**config.mk**
```make
export PLATFORM = asap7
export DESIGN_NAME = state_sequencer
export DESIGN_NICKNAME = d
export VERILOG_FILES = /design/src/rtl/state_sequencer_pkg.sv /design/src/rtl/sat_counter.sv /design/src/rtl/state_sequencer.sv
export SDC_FILE = /design/constraint.sdc
export NUM_CORES = 1
export LEC_CHECK = 0
export BUFFER_PORTS_ARGS = -buffer_cell BUFx2_ASAP7_75t_R
export CORE_AREA = 1.5 1.5 5.6 5.8
export CORNER = TC
export DETAILED_ROUTE_END_ITERATION = 8
export DIE_AREA = 0 0 7.1 7.3
export PLACE_DENSITY = 0.61
export SLEW_MARGIN = 10
export SYNTH_ARGS = -nofsm -noshare
export SYNTH_HDL_FRONTEND = slang
export SYNTH_SLANG_ARGS = --single-unit
```
**constraint.sdc**
```tcl
# times in ps, capacitances in fF
create_clock -name clk -period 235 [get_ports clk]
set_clock_uncertainty 5 [all_clocks]
set_input_delay 11.75 -clock clk [delete_from_list [all_inputs] [get_ports clk]]
set_output_delay 11.75 -clock clk [all_outputs]
set_load 1 [all_outputs]
```
**src/rtl/state_sequencer_pkg.sv**
```systemverilog
// Shared codes for the instruction-phase sequencer: phase encoding and halt address.
package state_sequencer_pkg;

  typedef enum logic [1:0] {
    FETCH  = 2'd0,
    EXEC1  = 2'd1,
    EXEC2  = 2'd2,
    HALTED = 2'd3
  } state_t;

  localparam logic [31:0] HALT_ADDR = 32'h0000_0000;

endpackage

```
**src/rtl/sat_counter.sv**
```systemverilog
// Saturating up-counter with async active-high clear; holds at all-ones instead of wrapping.
module sat_counter #(
  parameter int W = 32
) (
  input  logic         clk,
  input  logic         clr,
  input  logic         en,
  output logic [W-1:0] count_o
);

  localparam logic [W-1:0] ONE = {{(W-1){1'b0}}, 1'b1};

  always_ff @(posedge clk or posedge clr) begin
    if (clr)                    count_o <= '0;
    else if (en && count_o != '1) count_o <= count_o + ONE;
  end

endmodule

```
**src/rtl/state_sequencer.sv**
```systemverilog
// Multi-cycle CPU phase sequencer (FETCH/EXEC1/EXEC2/HALTED).
// Define STATE_SEQ_PERF_CNT_EN to add retired-instruction and stall-cycle counters.
module state_sequencer
  import state_sequencer_pkg::*;
(
  input  logic        clk,
  input  logic        reset,
  input  logic        stall_i,
  input  logic        muldiv_busy_i,
  input  logic [31:0] pc_next_i,
  output state_t      state_o,
  output logic        active_o
`ifdef STATE_SEQ_PERF_CNT_EN
  ,
  output logic [31:0] retired_count_o,
  output logic [31:0] stall_count_o
`endif
);

  state_t state_q, state_d;

  always_comb begin
    state_d = state_q;
    case (state_q)
      FETCH:   if (!stall_i) state_d = EXEC1;
      EXEC1:   if (!stall_i) state_d = EXEC2;
      EXEC2:   if (!stall_i && !muldiv_busy_i)
                 state_d = (pc_next_i == HALT_ADDR) ? HALTED : FETCH;
      HALTED:  state_d = HALTED;
      default: state_d = HALTED;
    endcase
  end

  // active_o is registered off state_d so it drops on the same edge that enters HALTED.
  always_ff @(posedge clk or posedge reset) begin
    if (reset) begin
      state_q  <= FETCH;
      active_o <= 1'b1;
    end else begin
      state_q  <= state_d;
      active_o <= (state_d != HALTED);
    end
  end

  assign state_o = state_q;

`ifdef STATE_SEQ_PERF_CNT_EN
  logic hold, retire;

  // Simultaneous stall and busy in EXEC2 is still a single lost cycle.
  assign hold   = ((state_q == FETCH || state_q == EXEC1) && stall_i) ||
                  ((state_q == EXEC2) && (stall_i || muldiv_busy_i));
  assign retire = (state_q == EXEC2) && !stall_i && !muldiv_busy_i;

  sat_counter #(.W(32)) u_retired (
    .clk(clk), .clr(reset), .en(retire), .count_o(retired_count_o)
  );

  sat_counter #(.W(32)) u_stall (
    .clk(clk), .clr(reset), .en(hold), .count_o(stall_count_o)
  );
`endif

endmodule

```
==> flow_summary.toml, run 1 <==
[clock_network]
cts-htree-levels = 1
cts_max_path_buffers = 2
cts.clk_slew.worst_paths_ps = 9
tritoncts.num_buffers = 3
number_of_cells_upsized_or_downsized_after_cts = 0
cts.repair_timing.setup_buffer_count = 0
cts_tree = "built"
number_of_hold_buffers_added_after_cts = 2
cts_root_buf = "BUFx2"
worstSkewPairLatency_ps = 34
total_clock_sinks = 3

[yosys]
synth_top_cell_by_area = "DFFASRHQNx1"
yosysTopAreaCellShare = 0.335
ys_top_cells_by_area = "DFFASRHQNx1 (33%), OR5x1 (17%), OR4x1 (12%)"
postSynthCellCount = 27
postSynth.topFlopCell = "DFFASRHQNx1"
number_of_distinct_library_cell_variants_in_the_gate_level_netlist_after_synthesis = 14
avgSynthCellArea_um2 = 0.126
most_instantiated_cells_after_synthesis = "INVx1 (5), OR5x1 (5), OR4x1 (4)"
synth.yosys.warnings = 1
ys_async_sr_fraction = 1.00
ys_ff_latch = 3
yosysSeqAreaShare = 0.335
netlist_area_um2 = 3.40

[status]
status = "complete, no violations"

[critical_path]
critical_path_arrival_ps = 196
crit_path_end_kind = "flop"
crit_path_start_kind = "flop"
ff2ff_path_depth = 4
crit_path_cell_trace = "INVx1 > AND2x2 > AO221x1 > AOI21x1"
crit_path_max_incr_delay_ps = 69
cpLargestDelayFamily = "flip-flops"
cp_data_required_time_ps = 246
critPathMaxFanout = 4
critPathSlowestCell = "DFFASRHQNx1"
setup.reg_to_reg.worst_slack_ps = 49
timing.setup.critical_path_class = "flop to flop"
timing.critical_path.buf_inv = 1
timing.rr.start = "state_o[1]$_DFF_PP0_"
worst_setup_startpoint = "state_o[1]$_DFF_PP0_"
worst_r2r_endpoint = "state_o[0]$_DFF_PP0_"

[final_layout]
multi_input_area_um2 = 2.00
area_overhead_of_the_layout_relative_to_synthesis_pct = 123
fillers = 104
final_layout_size_suffix_gt1_frac = 0.658
area.sequential_um2 = 1.14
diode_insertion_count_for_antenna_repair = 0
layout.nets = 110

[power]
power_report.internal_total_mw = 0.0679
power-per-cell-area_mw_per_mm2 = 13200
power.switching_mw = 0.0322
p_total_mw = 0.100
power.static_leakage_nw = 5.12
worst_ir_drop_vdd_mv = 2.76
clkPwrFrac = 0.245
power_frac_comb = 0.437
power_switching_share = 0.322
pwr-share-seq = 0.318

[sta]
min_period_ps = 186
final-hold-violation-count = 0
grt_setup_unrepaired = "no"
totalNegativeSetupSlack_ps = 0
timing_worst_slew_pin_value_ps = 43.6
maxClockFrequency_ghz = 5.39
max_slew_margin_vs_limit = 0.864
finalSetupViolCount = 0
final.period_utilization = 0.790
slew_violations = 0

[die]
die_area_um2 = 51.8
core_area_um2 = 16.4
initial_core_util = 0.207
dieWidth_um = 7.10
floorplan.rows = 15
pin_count = 39
vertical_die_dimension_um = 7.30

[min_path]
min_delay_startpoint = "stall_i"
endpoint_of_the_worst_hold_timing_path = "state_o[1]$_DFF_PP0_"
timing.hold.worst.class = "input port to flop"
timing.hold.worst_path_depth = 4

[detailed_routing]
drt_iter0_markers = 10
post_drt_wl_per_cell_um = 1.31
drcViolationCount = 0
antenna_left = 0
via_count = 464
first_pass_iters = 2
routed_via_density = 4.50
totalWireLength_um = 135

[placement]
dp_hpwl_um = 133
port_buf_inserts = 38
place_congestion = 0.507

[grt]
grt_max_degree = 5
grt_first_pass_wirelength_um = 215
grt_pass1_vias = 538
global_route.overflow_total = 0
grtUsageTotal = 0.0343

[flow_run]
max-cap-violations = 0
[power by group through the flow]
| stage | clock (mW) | sequential [mW] | combinational, mW |
|---|---|---|---|
| floorplan | 0 | 0.0311 | 0.0247 |
| global placement | 0 | 0.0322 | 0.0438 |
| detailed placement | 0 | 0.0323 | 0.0441 |
| CTS | 0.0249 | 0.0320 | 0.0446 |
| global route | 0.0258 | 0.0326 | 0.0465 |
| finish | 0.0245 | 0.0318 | 0.0438 |
[layer usage]
metal | share of wire | GRT usage | wire length (µm)
M3 | 0.36 | 0.0536 | 48
M4 | 0.23 | 0.0568 | 31
M6 | 0 | 0 | 0
M2 | 0.30 | 0.0449 | 41
M5 | 0.096 | 0.0195 | 13
M7 | 0 | 0 | 0
[how the worst max path moves through the flow]
| stage | endpoint | slack, ps | depth (start not counted) |
|---|---|---|---|
| 2_1_floorplan | state_o[1]$_DFF_PP0_ | 43 | 4 |
| 3_3_place_gp | state_o[1]$_DFF_PP0_ | 24 | 5 |
| 3_5_place_dp | state_o[1]$_DFF_PP0_ | 22 | 5 |
| 4_1_cts | state_o[0]$_DFF_PP0_ | 47 | 4 |
| 5_1_grt | state_o[0]$_DFF_PP0_ | 40 | 4 |
| 6_report | state_o[0]$_DFF_PP0_ | 49 | 4 |
[state kept, by name (all words and copies together) (netlist names)]
register,count
active_o,1
state_o,2
[area by class of cell]
| type | count | area share |
|---|---|---|
| flip-flops and latches | 3 | 0.150 |
| well taps | 30 | 0.116 |
| inverters | 5 | 0.0289 |
| multi-input cells | 18 | 0.264 |
| repair buffers | 40 | 0.385 |
| clock buffers | 4 | 0.0385 |
| tie cells | 3 | 0.0173 |
[layout by cell type, fill, tap and decap left out]
master	count
OR4x2	1
OR5x1	5
AND2x2	1
OAI21x1	1
BUFx2	44
AOI21x1	1
AOI22x1	1
AND3x1	1
INVx1	5
DFFASRHQNx1	3
TIEHIx1	3
OR2x2	1
AO221x1	1
AO21x2	1
OR4x1	4
[worst register-to-register path, stage by stage (launching register included)]
cell and delay, ps:
DFFASRHQNx1 69, INVx1 22, AND2x2 26, AO221x1 32
AOI21x1 14
[cell families (layout without fill, tap and decap cells)]
kind of cell,after synthesis,in the layout,share of synthesized area
other cells,1,3,0.0129
buf+inv,5,49,0.0644
compound gates,5,5,0.185
simple gates,13,13,0.403
flops,3,3,0.335
[stage by stage]
stage | hold slack [ps] | util | setup slack (ps) | instance area [µm²] | std cells
floorplan | -7.24 | - | 42.8 | 3.48 | 29
global placement | 11.1 | 0.435 | 23.8 | 7.13 | 97
detailed placement | 11.8 | 0.435 | 22.4 | 7.13 | 97
CTS | 4.08 | 0.461 | 47.2 | 7.57 | 103
global route | 5.59 | 0.461 | 40.2 | 7.57 | 103
finish | 4.33 | 0.461 | 49.3 | 7.57 | 103
No activity file was read; power rests on OpenSTA's default activity.
==> run 2, diff against run 1 <==
- PLACE_DENSITY: 0.61 -> 0.63
- clock period: 235 -> 150 ps (I/O delays scaled with it)
==> run 2 against run 1 <==
Maximum frequency increased by 9.0%. Wire length is 14% higher. The run now ends with setup timing unresolved. Global-route usage is 0.58 points higher. Clock-buffer cell count did not move. Largest power group unchanged.
==> flow_summary.toml, run 2 (synthesis gave the netlist of run 1 again) <==
[status]
status = "finished, violations left"
violations = "setup timing"

[clock_network]
cts.clk_slew.worst_paths_ps = 9
cts_root_buf = "BUFx2"
cts_max_path_buffers = 2
worstSkewPairLatency_ps = 34
total_clock_sinks = 3
cts-htree-levels = 1
tritoncts.num_buffers = 3
cts.repair_timing.setup_buffer_count = 0
cts_tree = "built"

[sta]
maxClockFrequency_ghz = 5.87
min_period_ps = 170
final.period_utilization = 1.14
timing_worst_slew_pin_value_ps = 41.9
final-hold-violation-count = 0
slew_violations = 0
finalHoldWorstSlack_ps = 1.01
max_slew_margin_vs_limit = 0.869
finalSetupViolCount = 4
fin_ws_ps = -20.4
grt_setup_unrepaired = "yes"

[die]
dieWidth_um = 7.10
floorplan.rows = 15
initial_core_util = 0.207
die_area_um2 = 51.8
vertical_die_dimension_um = 7.30
core_area_um2 = 16.4
pin_count = 39

[critical_path]
crit_path_cell_trace = "BUFx3 > AO221x1 > AOI21x1"
critPathSlowestCell = "DFFASRHQNx1"
timing.setup.critical_path_class = "flop to flop"
crit_path_end_kind = "flop"
timing.critical_path.buf_inv = 1
critical_path_arrival_ps = 180
critPathMaxFanout = 3
crit_path_start_kind = "flop"
crit_path_max_incr_delay_ps = 70
cp_data_required_time_ps = 160
cpLargestDelayFamily = "flip-flops"

[placement]
placed_cell_area_um2 = 7.65
dp_hpwl_um = 142
place_congestion = 0.513
worst_slack_placed_ps = -46.2
port_buf_inserts = 38

[detailed_routing]
via_count = 507
first_pass_iters = 2
post_drt_wl_per_cell_um = 1.43
totalWireLength_um = 154
routed_via_density = 4.69
drt_iter0_markers = 4
antenna_left = 0
drcViolationCount = 0

[final_layout]
layout.nets = 115
layout.cells.most_common_list = "BUFx2 (34), BUFx3 (9), OR5x1 (5), BUFx6f (5), OR4x1 (4)"
final_design_area_no_fill_um2 = 8.56
final_layout_size_suffix_gt1_frac = 0.705
layout.core_utilization = 0.522
largest_register_ffs = 2
area_overhead_of_the_layout_relative_to_synthesis_pct = 152
fillers = 111
leading_cell_type_in_the_layout_fill_and_taps_excluded = "BUFx2"
diode_insertion_count_for_antenna_repair = 0

[power]
p_total_mw = 0.208
power-per-cell-area_mw_per_mm2 = 24300
worst_ir_drop_vdd_mv = 6.31
power.static_leakage_nw = 6.69

[grt]
m2_usage = 0.0570
use_m4 = 0.0462
grt_first_pass_wirelength_um = 245
grtUsageTotal = 0.0401
m3_usage = 0.0612
grt_pass1_vias = 577
grt_busiest_layer = "M3"
global_route.overflow_total = 0
grt_max_degree = 4

[flow_run]
max-cap-violations = 0

[min_path]
timing.hold.worst.class = "input port to flop"
run 2: worst register-to-register path, stage delays in order (launching register included):
cell and delay [ps]:
DFFASRHQNx1 70, BUFx3 28, AO221x1 34, AOI21x1 15
run 2: power breakdown:
group          switching [mW]  internal (mW)
combinational          0.0418         0.0789
clock                  0.0114         0.0265
sequential            0.00961         0.0401
total                  0.0629          0.145
run 2: repair_timing:
item                                    4_1_cts  5_1_grt
endpoints found under the setup margin        5        5
endpoints found under the hold margin         3        0
pin swaps                                     2        3
gates resized for setup                      11        8
hold buffers                                  2        0
run 2: worst paths after layout:
check	startpoint	endpoint	depth (start not counted)	slack [ps]
max in group asynchronous	reset	active_o$_DFF_PP1_	4	107
setup / recovery	state_o[0]$_DFF_PP0_	state_o[0]$_DFF_PP0_	3	-20
min in group asynchronous	reset	state_o[0]$_DFF_PP0_	4	5
hold / removal	stall_i	state_o[1]$_DFF_PP0_	4	1
setup reg to reg	state_o[0]$_DFF_PP0_	state_o[0]$_DFF_PP0_	3	-20
hold reg to reg	state_o[1]$_DFF_PP0_	state_o[1]$_DFF_PP0_	2	76
run 2: metrics by stage:
| stage | setup TNS, ps | std cells |
|---|---|---|
| after floorplan | -72.0 | 29 |
| after global placement | -124 | 102 |
| after detailed placement | -130 | 102 |
| after CTS | -61.1 | 108 |
| after global routing | -80.2 | 108 |
| final | -61.8 | 108 |
run 2: cell type report:
| class | count | area (µm²) | share of cell area |
|---|---|---|---|
| clock buffers | 4 | 0.292 | 0.0341 |
| inverters | 5 | 0.248 | 0.0290 |
| multi-input cells | 18 | 2.06 | 0.240 |
| flip-flops and latches | 3 | 1.14 | 0.133 |
| well taps | 30 | 0.875 | 0.102 |
| tie cells | 3 | 0.131 | 0.0153 |
| repair buffers | 45 | 3.82 | 0.446 |
run 2: metal layers:
metal | up-vias | routed length, µm
M7 | - | 0
M5 | 0 | 24
M1 | 207 | -
M4 | 23 | 28
M2 | 231 | 45
M3 | 46 | 56
M6 | 0 | 0
==> run 3, diff against run 2 <==
==> constraint.sdc (replaced) <==
# times in ps, capacitances in fF
create_clock -name clk -period 150 [get_ports clk]
set_clock_uncertainty 5 [all_clocks]
set_input_delay 22.5 -clock clk [delete_from_list [all_inputs] [get_ports clk]]
set_output_delay 22.5 -clock clk [all_outputs]
set_load 1 [all_outputs]
==> run 3 against run 2 <==
The run still ends with setup timing unresolved. Utilization increased by 1.9 points. Non-clock buffer count increased by 4. Register-to-register slack got worse by 4 ps. Hold slack got worse by 0.16 ps. Total power increased by 8.1%. Clock power increased by 3%. Highest routed layer unchanged.
==> flow_summary.toml, run 3 (synthesis gave the netlist of run 1 again) <==
[placement]
dp_hpwl_um = 138
post-place-cells = 102
port_buf_inserts = 38
placed_cell_area_um2 = 7.57
worst_slack_placed_ps = -61.5
place_congestion = 0.544

[critical_path]
ff2ff_path_depth = 4
cp_data_required_time_ps = 123
critical_path_arrival_ps = 149
timing.setup.critical_path_class = "flop to output pin"
crit_path_end_kind = "output pin"
crit_path_start_kind = "flop"
critPathMaxFanout = 2

[power]
worst_ir_drop_vdd_mv = 6.84
p_total_mw = 0.225
power.static_leakage_nw = 7.08
power-per-cell-area_mw_per_mm2 = 25400

[detailed_routing]
antenna_left = 0
first_pass_iters = 2
totalWireLength_um = 157
route.m4.wl_um = 43
post_drt_wl_per_cell_um = 1.40
drcViolationCount = 0
routed-wl-m3_um = 53
drt-m2-wl_um = 53
drt_iter0_markers = 13
routed_via_density = 4.62
via_count = 517

[grt]
grt_max_degree = 4
global_route.overflow_total = 0
grt_pass1_vias = 619
grt_first_pass_wirelength_um = 253
grtUsageTotal = 0.0406

[sta]
finalSetupViolCount = 5
maxClockFrequency_ghz = 5.66
fin_ws_ps = -26.6
min_period_ps = 177
grt_setup_unrepaired = "yes"
final.period_utilization = 1.18
finalHoldWorstSlack_ps = 0.850
slew_violations = 0
timing_worst_slew_pin_value_ps = 28.9
final-hold-violation-count = 0
max_slew_margin_vs_limit = 0.910

[clock_network]
cts_root_buf = "BUFx2"
cts_max_path_buffers = 2
cts_tree = "built"
total_clock_sinks = 3
cts-htree-levels = 1
cts.clk_slew.worst_paths_ps = 10
worstSkewPairLatency_ps = 34
tritoncts.num_buffers = 3

[final_layout]
largest_register_ffs = 2
final_layout_size_suffix_gt1_frac = 0.695
leading_cell_type_in_the_layout_fill_and_taps_excluded = "BUFx2"
final_cell_count_no_fill = 112
area_overhead_of_the_layout_relative_to_synthesis_pct = 161
diode_insertion_count_for_antenna_repair = 0
final_design_area_no_fill_um2 = 8.86
layout.cells.most_common_list = "BUFx2 (33), BUFx3 (14), BUFx6f (6)"
layout.nets = 119
fillers = 86

[min_path]
timing.hold.worst.class = "input port to async pin"

[die]
vertical_die_dimension_um = 7.30
core_area_um2 = 16.4
pin_count = 39
floorplan.rows = 15
dieWidth_um = 7.10
initial_core_util = 0.207
die_area_um2 = 51.8

[flow_run]
max-cap-violations = 0

[status]
status = "finished, violations left"
violations = "setup timing"
-- run 3: changes by cell type in the layout (fill, tap and decap cells not counted), sizes merged --
cell / delta
BUF: +4
-- run 3: metrics by stage --
step,TNS (ps),util
floorplan,-113,-
global placement,-174,0.461
detailed placement,-175,0.461
CTS,-113,0.531
global route,-129,0.540
finish,-109,0.540
-- run 3: worst paths after layout --
check	startpoint	to	slack [ps]
setup / recovery	state_o[0]$_DFF_PP0_	state_o[0]	-27
min in group clk	muldiv_busy_i	state_o[0]$_DFF_PP0_	17
hold reg to reg	state_o[1]$_DFF_PP0_	state_o[1]$_DFF_PP0_	84
setup reg to reg	state_o[0]$_DFF_PP0_	state_o[0]$_DFF_PP0_	-25
hold / removal	reset	state_o[1]$_DFF_PP0_	0.9
max in group asynchronous	reset	active_o$_DFF_PP1_	112
-- run 3: where the power goes --
| group | total [mW] | internal (mW) | switching, mW |
|---|---|---|---|
| clock | 0.0390 | 0.0265 | 0.0125 |
| combinational | 0.141 | 0.0937 | 0.0471 |
| sequential | 0.0455 | 0.0400 | 0.00552 |
| total | 0.225 | 0.160 | 0.0651 |
-- run 3: critical path, stage by stage, from the launching register on --
cell	delay (ps)
DFFASRHQNx1	60
INVx1	18
BUFx3	21
BUFx6f	15
-- run 3: layout make-up --
cell class | instances | area, µm² | share of cell area
sequential | 3 | 1.14 | 0.128
clock buffer | 4 | 0.292 | 0.0329
inverter | 5 | 0.219 | 0.0247
multi-input combinational | 18 | 2.00 | 0.225
timing repair buffer | 49 | 4.21 | 0.475
tie | 3 | 0.131 | 0.0148
tap | 30 | 0.875 | 0.0987
-- run 3: routing by layer --
layer,vias to the layer above,GRT usage,part of all wire
M3,55,0.0668,0.34
M7,-,0,0
M1,215,-,-
M6,0,0,0
M5,0,0.0246,0.038
M2,238,0.0561,0.34
M4,9,0.0584,0.27
-- run 3: timing repair --
| item | 4_1_cts | 5_1_grt |
|---|---|---|
| hold buffers | 1 | 0 |
| setup buffers | 5 | 0 |
| pin swaps | 6 | 2 |
| hold endpoints to repair | 3 | 0 |
| endpoints found under the setup margin | 5 | 5 |
| gates resized for setup | 13 | 7 |
